[config.mk]
export PLATFORM = ihp-sg13g2
export DESIGN_NAME = twiddle_addr_gen
export DESIGN_NICKNAME = d
export VERILOG_FILES = /design/src/rtl/twiddle_addr_gen_pkg.sv /design/src/rtl/twiddle_addr_gen_pipe.sv /design/src/rtl/twiddle_addr_gen.sv
export SDC_FILE = /design/constraint.sdc
export NUM_CORES = 1
export LEC_CHECK = 0
export BUFFER_PORTS_ARGS = -buffer_cell sg13g2_buf_2
export CORE_MARGIN = 20
export CORE_UTILIZATION = 50
export DETAILED_ROUTE_END_ITERATION = 16
export PLACE_DENSITY = 0.77
export REMOVE_ABC_BUFFERS = 1
export SYNTH_ARGS = -nofsm -noshare
export SYNTH_HDL_FRONTEND = slang
export SYNTH_SLANG_ARGS = --single-unit
[constraint.sdc]
create_clock -name clk -period 2.9 [get_ports clk]
set_input_delay 0.58 -clock clk [delete_from_list [all_inputs] [get_ports clk]]
set_output_delay 0.58 -clock clk [all_outputs]
set_load 0.05 [all_outputs]
[src/rtl/twiddle_addr_gen_pkg.sv]
// rtl/twiddle_addr_gen_pkg.sv - shared FFT sizing parameters and twiddle address helpers
// Purpose : single home for DATA_WIDTH / LOG2N defaults and the twiddle exponent math.
// Contents: DATA_WIDTH, LOG2N, STAGE_MAX, JW; clamp_stage(), twiddle_exp().
package twiddle_addr_gen_pkg;

  localparam int DATA_WIDTH = 16;
  localparam int LOG2N      = 5;
  localparam int STAGE_MAX  = LOG2N - 1;   // last valid stage index
  localparam int JW         = LOG2N - 1;   // butterfly counter / ROM address width

  // Out-of-range stage requests run as the final stage.
  function automatic logic [2:0] clamp_stage(input logic [2:0] s);
    return (s > 3'(STAGE_MAX)) ? 3'(STAGE_MAX) : s;
  endfunction

  // Exponent k = (j mod 2^s) << (JW - s): low s bits of j, left-justified.
  function automatic logic [JW-1:0] twiddle_exp(input logic [JW-1:0] j, input logic [2:0] s);
    logic [JW-1:0] mask;
    mask = JW'((32'd1 << s) - 32'd1);
    return (j & mask) << (3'(JW) - s);
  endfunction

endpackage

[src/rtl/twiddle_addr_gen_pipe.sv]
// rtl/twiddle_addr_gen_pipe.sv - fixed-depth {valid,data} delay line
// Purpose : delays a valid flag and its payload by DEPTH cycles; payload holds when invalid.
// Ports   : clk, rst_n (async active-low), valid_i/data_i in, valid_o/data_o out.
module pipe_delay #(
  parameter int WIDTH = 64,
  parameter int DEPTH = 2
) (
  input  logic             clk,
  input  logic             rst_n,
  input  logic             valid_i,
  input  logic [WIDTH-1:0] data_i,
  output logic             valid_o,
  output logic [WIDTH-1:0] data_o
);

  logic [DEPTH-1:0] v_q;
  logic [WIDTH-1:0] d_q [DEPTH];

  always_ff @(posedge clk or negedge rst_n) begin
    if (!rst_n) begin
      v_q <= '0;
      for (int i = 0; i < DEPTH; i++) d_q[i] <= '0;
    end else begin
      v_q <= {v_q[DEPTH-2:0], valid_i};
      // Each stage only loads when a valid beat moves into it, so data_o
      // keeps the last delivered beat during gaps.
      if (valid_i) d_q[0] <= data_i;
      for (int i = 1; i < DEPTH; i++) begin
        if (v_q[i-1]) d_q[i] <= d_q[i-1];
      end
    end
  end

  assign valid_o = v_q[DEPTH-1];
  assign data_o  = d_q[DEPTH-1];

endmodule

[src/rtl/twiddle_addr_gen.sv]
// rtl/twiddle_addr_gen.sv - per-stage FFT twiddle ROM address generator
// Purpose : walks 2^(LOG2N-1) butterflies of one stage, drives the twiddle ROM address
//           and delays the operand pair to line up with the 2-cycle ROM output.
// Ports   : clk, rst_n (async active-low); start, stage[2:0], in_valid, in_data in;
//           rom_en, rom_addr, out_valid, out_data, busy, done out.
module twiddle_addr_gen
  import twiddle_addr_gen_pkg::*;
#(
  parameter int DATA_WIDTH = twiddle_addr_gen_pkg::DATA_WIDTH,
  parameter int LOG2N      = twiddle_addr_gen_pkg::LOG2N
) (
  input  logic                    clk,
  input  logic                    rst_n,
  input  logic                    start,
  input  logic [2:0]              stage,
  input  logic                    in_valid,
  input  logic [4*DATA_WIDTH-1:0] in_data,
  output logic                    rom_en,
  output logic [LOG2N-2:0]        rom_addr,
  output logic                    out_valid,
  output logic [4*DATA_WIDTH-1:0] out_data,
  output logic                    busy,
  output logic                    done
);

  typedef enum logic [1:0] {
    S_IDLE  = 2'd0,
    S_RUN   = 2'd1,
    S_DRAIN = 2'd2,
    S_DONE  = 2'd3
  } state_t;

  localparam logic [LOG2N-2:0] J_LAST = '1;

  state_t          state_q, state_d;
  logic [LOG2N-2:0] j_q, j_d;
  logic [2:0]       stage_q, stage_d;
  logic             drain_q, drain_d;   // second DRAIN cycle marker
  logic             accept;

  always_ff @(posedge clk or negedge rst_n) begin
    if (!rst_n) begin
      state_q <= S_IDLE;
      j_q     <= '0;
      stage_q <= '0;
      drain_q <= 1'b0;
    end else begin
      state_q <= state_d;
      j_q     <= j_d;
      stage_q <= stage_d;
      drain_q <= drain_d;
    end
  end

  assign accept = (state_q == S_RUN) && in_valid;

  always_comb begin
    state_d  = state_q;
    j_d      = j_q;
    stage_d  = stage_q;
    drain_d  = drain_q;
    rom_en   = accept;
    rom_addr = accept ? twiddle_exp(j_q, stage_q) : '0;
    busy     = (state_q == S_RUN) || (state_q == S_DRAIN);
    done     = (state_q == S_DONE);
    case (state_q)
      S_IDLE: begin
        if (start) begin
          state_d = S_RUN;
          stage_d = clamp_stage(stage);
          j_d     = '0;
        end
      end
      S_RUN: begin
        if (accept) begin
          j_d = j_q + 1'b1;   // wraps to 0 after the last butterfly
          if (j_q == J_LAST) begin
            state_d = S_DRAIN;
            drain_d = 1'b0;
          end
        end
      end
      S_DRAIN: begin
        // Two cycles let the final beats clear the ROM-latency pipe.
        drain_d = 1'b1;
        if (drain_q) state_d = S_DONE;
      end
      S_DONE: state_d = S_IDLE;
      default: state_d = S_IDLE;
    endcase
  end

  pipe_delay #(
    .WIDTH(4*DATA_WIDTH),
    .DEPTH(2)
  ) u_pipe (
    .clk    (clk),
    .rst_n  (rst_n),
    .valid_i(accept),
    .data_i (in_data),
    .valid_o(out_valid),
    .data_o (out_data)
  );

endmodule

==> summary.md, run 1 <==
| Metric | Value |
|---|---|
| Sum of routed wire segments on Metal2 | 9.787 mm |
| Worst Path Required | 2.32 ns |
| Tapcells inserted | 0 |
| RSZ-0062 raised after global routing | false |
| Root Buffer | buf_8 |
| Hpwl dp | 13.86 mm |
| Commonest cells after routing, fill and taps aside | buf_2, dfrbpq_1, mux2_1, buf_1, buf_8 |
| Cell Count, Final, Fillers Out | a little under 600 |
| Synthesized area per cell | about 26 um^2 |
| Worst setup margin | 1.042 ns |
| Final worst-path cycle share | roughly 64% |
| Average wire per standard cell | approximately 32 um |
| Slowest CP cell | nand3b_1 |
| Post-Syn Area | 10650 um^2 |
| Number of nets with antenna violations after routing | 0 |
| FP Rows | 37 |
| Initial Util | 52.34% |
| Yosys reg bits | 140 |
| Synth warn | 1 |
| Pre-CTS WS | 1.051 ns |
| CP Max Fanout | 5 |
| Crit start category | primary input |
| CTS tree | built |
| Final nets | 642 |
| Clock Tree Buf Depth | 3 |
| # clock sinks | 140 |
| Slew Limit Fails | 0 |
| Metal4 WL | 132 um |
| Tot Pwr | 8.083 mW |
| # IOs | about 140 |
| RR Startpoint | state_q[1]$_DFFE_PN0P_ |
| Number of max-cap violations | 0 |
| Metal3 WL | ~8.4 mm |
| Buf/Inv on CP | 2 |
| Worst setup startpoint | in_valid |
| Slowest stage delay, CP | ~0.18 ns |
| Most common cell after layout, fill and taps aside | buf_2 |
| Pre-antenna DRT Iters | 4 |
| CP cell instances | buf_2, nand3b_1, a21oi_1, and4_1, buf_2 |
| Port buffer count | between 100 and 150 |
| Core ar. | between 20000 and 25000 um^2 |
| Drt total wl | 18.33 mm |
| Vias in the first global route | 3854 |
| Status | complete, but fails checks |
| Smallest hold slack | 0.3119 ns |
| Crit-path leading delay family | simple AND/OR/NAND/NOR gates |
| Worst EP arrival | 1.28 ns |
| Total number of vias | ~3400 |
| Fin util | between 60% and 70% |
| Post-route cell area | between 10000 and 15000 um^2 |
| Final hold vios | 0 |
| Synth Instances | 411 |
| Max Clock Skew | around 0.0028 ns |
| Clk pin slew, worst setup/hold paths | 0.02 ns |
| Antenna Cells | 0 |
| Hold Buf Count CTS | 0 |
| Largest net degree at the start of global routing | 17 |
| Hold_sp | u_pipe.data_o[8]$_DFFE_PN0P_ |
| Worst setup path class | primary input to primary output |
| Max-fanout violation count | 1 |
| H-Tree Depth | 5 |
| Die ar. | 34570 um^2 |
| Failing checks | max-fanout violations |
| Wire length of the first global-routing pass | 28.05 mm |
| Pleak | 576.8 nW |
| RePlAce Congestion | 0.5367 |
| Register area share after synthesis | 64.42% |
| Distinct cells, synth | 21 |
| TritonCTS Buffers | 49 |
| Min-Delay Path Class | flip-flop to flip-flop |
| Area post-placement | 11420 um^2 |
| Clock latency on the worst-skew pair | 0.36 ns |
| TNS Setup | 0 ns |
| DR DRC count | 0 |
| Dpl cells | 520 |
| Post-CTS Setup Bufs | 0 |
| Share of cells above drive strength 1 | 32.87% |
| Setup Viol. Count Final | 0 |
| Fmax | 538.2 MHz |
| Total global-route track usage | 7.317% |
| Die X | 185.9 um |
| Initial antenna violation count | 0 |
| Area growth syn-to-layout | 22.00% |
| Post_cts resized | 0 |
| Worst-margin pin slew | 0.2398 ns |
| Fin crit period | 1.858 ns |
| CP endpoint kind | primary output |
| Vias per cell | 5.812 |
| PwrDens | 622.3 nW/um^2 |
| Cell mode on critical path | buf_2 |
| Die Y | approximately 190 um |
| DRC marker count from the first detailed-route iteration | 154 |
| Global route overflow | 0 |
| Max VDD drop | about 0.0056 V |
| Rel. slew slack | 90.44% |
registers in the layout, indices dropped and copies added, names as in the netlist:
| register | flops |
|---|---|
| stage_q | 3 |
| u_pipe.v_q | 2 |
| u_pipe.data_o | 64 |
| u_pipe.d_q | 64 |
| state_q | 2 |
| j_q | 4 |
| drain_q | 1 |
layout make-up:
cell class	instances	area, um^2
fillers	923	7352
clock buffers	49	1504
repair buffers	191	1644
clock inverters	12	65.32
flip-flops and latches	140	6858
multi-input cells	184	2890
inverters	5	27.22
layer usage:
| metal | up-vias | share of wire, % | global-route usage, % |
|---|---|---|---|
| Metal1 | 1814 | - | - |
| Metal5 | - | 0 | 0 |
| Metal3 | 26 | 46 | 12.02 |
| Metal4 | 0 | 0.72 | 0 |
| Metal2 | 1537 | 53 | 17.87 |
cells by family after synthesis:
kind of cell | synth area share [%]
flip-flops | 64.42
AO/OA/AOI/OAI | 1.568
AND/OR/NAND/NOR | 3.085
buffers and inverters | 8.436
multiplexers | 22.49
cells in the mapped netlist:
master / count / share of area (%)
a21o_1: 1 / 0.12
a21oi_1: 7 / 0.60
and2_1: 1 / 0.085
and4_1: 2 / 0.27
buf_1: 66 / 4.5
buf_16: 6 / 2.6
buf_2: 8 / 0.68
buf_8: 2 / 0.44
dfrbpq_1: 140 / 64
inv_1: 5 / 0.26
mux2_1: 132 / 22
nand2_1: 5 / 0.34
nand2b_1: 3 / 0.26
nand3_1: 5 / 0.43
nand3b_1: 3 / 0.36
nand4_1: 3 / 0.31
nor2_1: 4 / 0.27
nor2b_1: 6 / 0.51
o21ai_1: 10 / 0.85
or3_1: 1 / 0.12
or4_1: 1 / 0.14
worst reg2reg max path: cells and delay by family, from the launching register on:
kind | cells | stage delay (ns)
simple gates | 1 | 0.12
mux | 1 | 0.22
flops | 1 | 0.18
buf+inv | 3 | 0.69
path summary, 6_finish.rpt:
| check | cells after the start | end | slack (ns) |
|---|---|---|---|
| min in group asynchronous | 2 | u_pipe.d_q[118]$_DFFE_PN0P_ | 0.61 |
| worst min-delay path | 1 | u_pipe.data_o[8]$_DFFE_PN0P_ | 0.31 |
| worst min register to register | 1 | u_pipe.data_o[8]$_DFFE_PN0P_ | 0.31 |
| worst max register to register | 5 | u_pipe.d_q[85]$_DFFE_PN0P_ | 1.58 |
| worst max-delay path | 5 | rom_addr[3] | 1.04 |
| max in group asynchronous | 4 | u_pipe.data_o[62]$_DFFE_PN0P_ | 1.63 |
report_power, final:
part	internal, mW	switching (mW)
clock	1.64	0.681
sequential	3.58	0.290
combinational	0.740	1.15
total	5.97	2.12
Note: power is estimated with default switching activity, not from simulation.
==> run 2: changes to the inputs <==
ABC_AREA = 1   (was default)
CORE_UTILIZATION = 49   (was 50)
PLACE_DENSITY = 0.78   (was 0.77)
clock period = 1.55 ns   (was 2.9 ns; I/O delays follow)
==> run 2 against run 1 <==
Net effect: sequential share of layout area is 0.72 points lower; total power is 99% higher; clock-buffer cell count stayed put; die area is 0.84% higher; the flow finishes with violations (max-fanout violations, negative setup slack); highest routed layer unchanged; sequential cell count stayed put; register-to-register slack worse by 1.4 ns; combinational power is 120% higher; sequential power is 97% higher; global-route usage is 0.094 points lower.
==> summary.md, run 2 <==
| Metric | Value |
|---|---|
| FF+latch area | 6864 um^2 (about the same) |
| Dpl cells | 535 (+2.9%) |
| # IOs | 143 (unchanged) |
| Share of cells above drive strength 1 | 35.99% (+3.1 points) |
| Final nets | 664 (+3.4%) |
| Slowest stage delay, CP | 0.21 ns (+0.03 ns) |
| Register area share after synthesis | 65.04% (+0.62 points) |
| RSZ-0062 raised after global routing | true |
| Synth warn | 1 (unchanged) |
| Commonest cells after routing, fill and taps aside | buf_2, dfrbpq_1, mux2_1, buf_1, buf_8 |
| Average wire per standard cell | 31.45 um (-0.34%) |
| RePlAce Congestion | 0.5261 (-2.0%) |
| Tot Pwr | 16.12 mW (+99%) |
| Hold Buf Count CTS | 0 (unchanged) |
| Tapcells inserted | 0 (unchanged) |
| Number of max-cap violations | 0 (unchanged) |
| Wire length of the first global-routing pass | 28.15 mm (+0.36%) |
| Pre-antenna DRT Iters | 4 (unchanged) |
| CTS tree | built |
| Final hold vios | 0 (unchanged) |
| Vias per cell | 5.740 (-1.3%) |
| Top cells by instance count after synthesis | dfrbpq_1, mux2_1, buf_1, nand2_1, inv_1 |
| Rel. slew slack | 87.14% (-3.3 points) |
| Cell Count, Final, Fillers Out | 603 (+3.8%) |
| Max-fanout violation count | 1 (unchanged) |
| Max VDD drop | 0.01005 V (+80%) |
| Global route overflow | 0 (unchanged) |
| Failing checks | max-fanout violations, negative setup slack |
| Largest net degree at the start of global routing | 17 (unchanged) |
| Max Clock Skew | 0.01350 ns (+0.01067 ns) |
| Area post-placement | 11490 um^2 (+0.62%) |
| Port buffer count | 142 (unchanged) |
| Worst setup margin | -0.01170 ns (-1.054 ns) |
| Hpwl dp | 14.28 mm (+3.0%) |
| Vias in the first global route | 3907 (+1.4%) |
| Initial Util | 50.15% (-2.2 points) |
| Slowest CP cell | dfrbpq_2 |
| Fin crit period | 1.562 ns |
| Root Buffer | buf_8 |
| Pleak | 610.8 nW (+5.9%) |
| Distinct cells, synth | 21 (unchanged) |
| DRC marker count from the first detailed-route iteration | 153 (-0.65%) |
| Die Y | 186.7 um (+0.42%) |
| Core ar. | 21030 um^2 (+3.4%) |
| Synthesized area per cell | 24.93 um^2 (-3.8%) |
| Flop2flop setup slack | 0.22 ns (-1.36 ns) |
| Post-route cell area | 13180 um^2 (+1.5%) |
| Worst-margin pin slew | 0.3225 ns (+0.08274 ns) |
| CP Max Fanout | 7 (+2) |
| Final worst-path cycle share | 100.8% |
| Clk pin slew, worst setup/hold paths | 0.03 ns (about the same) |
| Die ar. | 34860 um^2 (+0.84%) |
| Slew Limit Fails | 0 (unchanged) |
| Total number of vias | 3461 (+2.5%) |
| Most common cell after layout, fill and taps aside | buf_2 |
| TritonCTS Buffers | 49 (unchanged) |
| Die X | 186.7 um (+0.42%) |
| Area of the multi-input gates | 2845 um^2 (-1.6%) |
| Worst setup path class | flip-flop to primary output |
| FP Rows | 38 (+2.7%) |
| Worst EP arrival | 1.25 ns (-0.03 ns) |
| # clock sinks | 140 (unchanged) |
| Post-Syn Area | 10550 um^2 (-0.95%) |
| Fin util | 62.67% (-1.2 points) |
| CP endpoint kind | primary output |
| Status | complete, but fails checks |
| Largest cells by area after synthesis | dfrbpq_1, mux2_1, buf_1, buf_8, nand2_1 |
| H-Tree Depth | 5 (unchanged) |
| CP cell instances | nor2_2, nand2_1, inv_1, o21ai_1, nor3_2, buf_8 |
| Total global-route track usage | 7.223% (-0.094 points) |
| Yosys top cell area share | 65.04% (+0.62 points) |
| Min-Delay Path Class | primary input to flip-flop |
| Clock latency on the worst-skew pair | 0.37 ns (about the same) |
| Yosys reg bits | 140 (unchanged) |
| Crit start category | flip-flop |
| Layout filler cell count | 986 (+6.8%) |
| Number of nets with antenna violations after routing | 0 (unchanged) |
| Main synth FF type | dfrbpq_1 |
| Fmax | 640.3 MHz |
| Synth Instances | 423 (+2.9%) |
| Initial antenna violation count | 0 (unchanged) |
| Worst Path Required | 1.24 ns (-1.08 ns) |
| Antenna Cells | 0 (unchanged) |
| DR DRC count | 0 (unchanged) |
| Yosys top cell by area | dfrbpq_1 |
| PwrDens | 1223 nW/um^2 (+97%) |
| Drt total wl | 18.96 mm (+3.4%) |
| Clock Tree Buf Depth | 3 (unchanged) |
| Area growth syn-to-layout | 24.98% |
| Pre-CTS WS | 0.1457 ns (-0.9048 ns) |
| Setup Viol. Count Final | 1 (+1) |
| Most common cell in the netlist | dfrbpq_1 |
[run 2: changes by cell type in the layout (fill, tap and decap cells not counted), sizes merged, moves of 6 or more]
cell / before / now
nand2: 5 / 18
inv: 17 / 28
nor2: 4 / 13
buf: 240 / 248
nor3: 0 / 6
[run 2: where the power goes]
group | internal [mW] | total [mW] | switching, mW
combinational | 1.71 | 4.14 | 2.43
sequential | 7.03 | 7.62 | 0.591
clock | 3.08 | 4.36 | 1.28
total | 11.8 | 16.1 | 4.30
[run 2: path summary, 6_finish.rpt]
path                                              from  cells after the start                       endpoint
worst min-delay path                          stage[1]                      3         stage_q[1]$_DFFE_PN0P_
worst max register to register  state_q[1]$_DFFE_PN0P_                      8     u_pipe.d_q[65]$_DFFE_PN0P_
min in group asynchronous                        rst_n                      1     u_pipe.d_q[70]$_DFFE_PN0P_
worst max-delay path            stage_q[0]$_DFFE_PN0P_                      6                    rom_addr[1]
worst min register to register      j_q[3]$_DFFE_PN0P_                      2             j_q[3]$_DFFE_PN0P_
max in group asynchronous                        rst_n                      3  u_pipe.data_o[22]$_DFFE_PN0P_
[run 2: routing by layer]
layer   vias to the layer above  wire length, um  track usage [%]  part of all wire, %
Metal5                        -                0                0                    0
Metal4                        0               83                0                 0.44
Metal3                       20             8333            11.42                   44
Metal2                     1597            10550            18.22                   56
Metal1                     1844                -                -                    -
[run 2: kinds of logic after synthesis]
kind of cell,share of synthesized area (%)
flops,65.04
mux,22.13
compound gates,1.273
simple gates,3.476
buf+inv,8.087
[run 2: cell type report]
class,count,share of cell area [%]
clock buffers,49,11.41
clock inverters,12,0.4956
inverters,16,0.7985
multi-input cells,187,21.59
flip-flops and latches,140,52.08
repair buffers,199,13.63
[run 2: critical path: cells and delay by family (launching register included)]
kind,cells,cell delay (ns)
AND/OR/NAND/NOR,3,0.36
buffers and inverters,2,0.19
flip-flops,1,0.21
AO/OA/AOI/OAI,1,0.14
[run 2: through the flow]
step                      TNS (ns)  hold WS [ns]
after floorplan            -123.22        0.2616
after global placement           0        0.2768
after detailed placement         0        0.2833
after CTS                 -0.01747        0.1119
after global routing       -0.1277        0.1046
final                     -0.01170        0.1263
[run 2: timing repair]
item	in CTS	in global routing
resized for setup	6	7
setup buffers	1	6
setup endpoints to repair	3	4
pin swaps	0	5
==> run 3: changes to the inputs <==
BUFFER_PORTS_ARGS = -buffer_cell sg13g2_buf_4   (was -buffer_cell sg13g2_buf_2)
==> run 3 against run 2 <==
Net effect: the flow finishes with violations (max-fanout violations); combinational power is 8.9% higher; clock skew is 0.0089 ns lower; clock-buffer cell count stayed put; global-route usage is 0.24 points higher; final cell count is 0.50% higher; critical path depth is 1 higher; sequential share of layout area is 2.8 points lower; total power is 2.4% higher; die area stayed put; sequential power hardly changed; non-clock buffer count is 3 higher; critical path type unchanged.
==> summary.md, run 3 (synthesis gave the netlist of run 2 again) <==
| Metric | Value |
|---|---|
| Status | complete, but fails checks |
| Failing checks | max-fanout violations |
| # clock sinks | 140 (unchanged) |
| Commonest cells after routing, fill and taps aside | buf_4, dfrbpq_1, mux2_1, buf_1, buf_8 |
| Area post-placement | 12280 um^2 (+6.8%) |
| Antenna Cells | 0 (unchanged) |
| Metal4 WL | 130 um (+57%) |
| Worst setup startpoint | state_q[1]$_DFFE_PN0P_ |
| Global route overflow | 0 (unchanged) |
| Switch share | 26.10% (-0.58 points) |
| Fin util | 66.20% (+3.5 points) |
| Max VDD drop | 0.009813 V (-2.4%) |
| RR Startpoint | state_q[1]$_DFFE_PN0P_ |
| Root Buffer | buf_8 |
| Most common cell after layout, fill and taps aside | buf_4 |
| Max Clock Skew | 0.004647 ns (-0.008851 ns) |
| H-Tree Depth | 5 (unchanged) |
| Worst-margin pin slew | 0.3194 ns (-0.003109 ns) |
| CP Max Fanout | 4 (-3) |
| Tot Pwr | 16.51 mW (+2.4%) |
| # IOs | 143 (unchanged) |
| CP endpoint kind | primary output |
| Clock Tree Buf Depth | 3 (unchanged) |
| Flop2flop setup slack | 0.19 ns (-0.03 ns) |
| Sum of routed wire segments on Metal2 | 10.43 mm (-1.1%) |
| Worst R2R Path Depth | 8 (unchanged) |
| Pre-antenna DRT Iters | 4 (unchanged) |
| Vias per cell | 5.739 (about the same) |
| Pleak | 588.0 nW (-3.7%) |
| Largest net degree at the start of global routing | 17 (unchanged) |
| Clk pin slew, worst setup/hold paths | 0.02 ns (about the same) |
| Die X | 186.7 um (unchanged) |
| Clock latency on the worst-skew pair | 0.36 ns (about the same) |
| Share of cells above drive strength 1 | 35.97% (about the same) |
| CP cell instances | inv_4, nand3_1, buf_4, inv_8, o21ai_1, nor3_2, buf_8 |
| Drt total wl | 18.87 mm (-0.51%) |
| FP Rows | 38 (unchanged) |
| Metal3 WL | 8.311 mm (-0.26%) |
| Wire length of the first global-routing pass | 28.82 mm (+2.4%) |
| Number of max-cap violations | 0 (unchanged) |
| Tapcells inserted | 0 (unchanged) |
| Crit-path leading delay family | buffers and inverters |
| RSZ-0062 raised after global routing | true |
| TritonCTS Buffers | 49 (unchanged) |
| Hpwl dp | 14.35 mm (+0.48%) |
| Clock Power Share | 26.4% (-0.6 points) |
| DRC marker count from the first detailed-route iteration | 107 (-30%) |
| Rel. slew slack | 87.26% (+0.12 points) |
| Hold Path Stages | 3 (unchanged) |
| Pre-CTS WS | 0.008466 ns (-0.1373 ns) |
| Post-route cell area | 13920 um^2 (+5.6%) |
| Crit start category | flip-flop |
| Number of cells on the critical path | 7 (+1) |
| Share of power burned in registers | 46.3% (-1.0 points) |
| TNS Setup | 0 ns (+0.01170 ns) |
| Hold_sp | stage[1] |
| Min-Delay Path Class | primary input to flip-flop |
| FF+latch area | 6864 um^2 (unchanged) |
| NetSw | 4.309 mW (+0.17%) |
| Worst Path Required | 1.24 ns (about the same) |
| Initial Util | 50.15% (unchanged) |
| Total number of vias | 3478 (+0.49%) |
| Die Y | 186.7 um (unchanged) |
| Final nets | 667 (+0.45%) |
| Slowest stage delay, CP | 0.19 ns (-0.02 ns) |
| Max-fanout violation count | 1 (unchanged) |
| Total global-route track usage | 7.461% (+0.24 points) |
| Fmax | 668.8 MHz (+4.4%) |
| Combinational fraction of design power | 27.3% (+1.6 points) |
| Slowest CP cell | dfrbpq_2 |
| Initial antenna violation count | 0 (unchanged) |
| Vias in the first global route | 3974 (+1.7%) |
| RePlAce Congestion | 0.5192 (-1.3%) |
| Fin crit period | 1.495 ns (-0.06645 ns) |
| Area of the multi-input gates | 2841 um^2 (-0.13%) |
| Final worst-path cycle share | 96.47% (-4.3 points) |
| Setup Viol. Count Final | 0 (-1) |
| Buf/Inv on CP | 4 (+2) |
| Final hold vios | 0 (unchanged) |
| Slew Limit Fails | 0 (unchanged) |
| CTS tree | built |
| Hold EP | stage_q[1]$_DFFE_PN0P_ |
| R2r endpoint | u_pipe.d_q[65]$_DFFE_PN0P_ |
| Average wire per standard cell | 31.13 um (-1.0%) |
| Worst setup path class | flip-flop to primary output |
| Dpl cells | 540 (+0.93%) |
| Port buffer count | 142 (unchanged) |
| Number of nets with antenna violations after routing | 0 (unchanged) |
| Worst setup margin | 0.05475 ns (+0.06645 ns) |
| Worst EP arrival | 1.19 ns (-0.06 ns) |
| Layout filler cell count | 903 (-8.4%) |
| PwrDens | 1186 nW/um^2 (-3.0%) |
| Area growth syn-to-layout | 32.00% |
| Core ar. | 21030 um^2 (unchanged) |
| Cell Count, Final, Fillers Out | 606 (+0.50%) |
| DR DRC count | 0 (unchanged) |
| P_int | 12.20 mW (+3.2%) |
| Die ar. | 34860 um^2 (unchanged) |
| Smallest hold slack | 0.1188 ns (-0.007483 ns) |
## run 3: tightest hold or removal path: stages
cell and delay (ns):
buf_4 0.06, nand2_1 0.03, o21ai_1 0.04
## run 3: worst max path at each step
stage / end / slack, ns
finish: rom_addr[1] / 0.05
global route: rom_addr[1] / -0.03
CTS: rom_addr[3] / -0.007
detailed placement: u_pipe.d_q[65]$_DFFE_PN0P_ / 0.008
global placement: u_pipe.d_q[65]$_DFFE_PN0P_ / 0.08
floorplan: rom_addr[0] / -2.55
## run 3: layout make-up
cell class | count | share of cell area (%)
clock inverter | 12 | 0.4692
inverter | 16 | 0.7560
multi-input combinational | 187 | 20.41
sequential | 140 | 49.31
timing repair buffer | 202 | 18.25
clock buffer | 49 | 10.81
## run 3: power groups by stage
stage                     Clock (mW)  Combinational, mW  Sequential (mW)
final                           4.35               4.51             7.64
after global routing            4.59               4.77             7.79
after CTS                       4.41               4.55             7.67
after detailed placement           0               4.50             7.69
after global placement             0               4.43             7.64
after floorplan                    0               1.77             8.92
## run 3: routing by layer
layer   share of wire, %  track usage [%]  up-vias
Metal1                 -                -     1848
Metal2                55            18.65     1604
Metal3                44            11.93       26
Metal4              0.69                0        0
Metal5                 0                0        -
## run 3: repair_timing
| item | in CTS | in global routing |
|---|---|---|
| hold buffers | 0 | 0 |
| resized for setup | 4 | 5 |
| hold endpoints to repair | 0 | 0 |
| setup buffers | 0 | 5 |
| pin swaps | 0 | 4 |
| setup endpoints to repair | 4 | 4 |
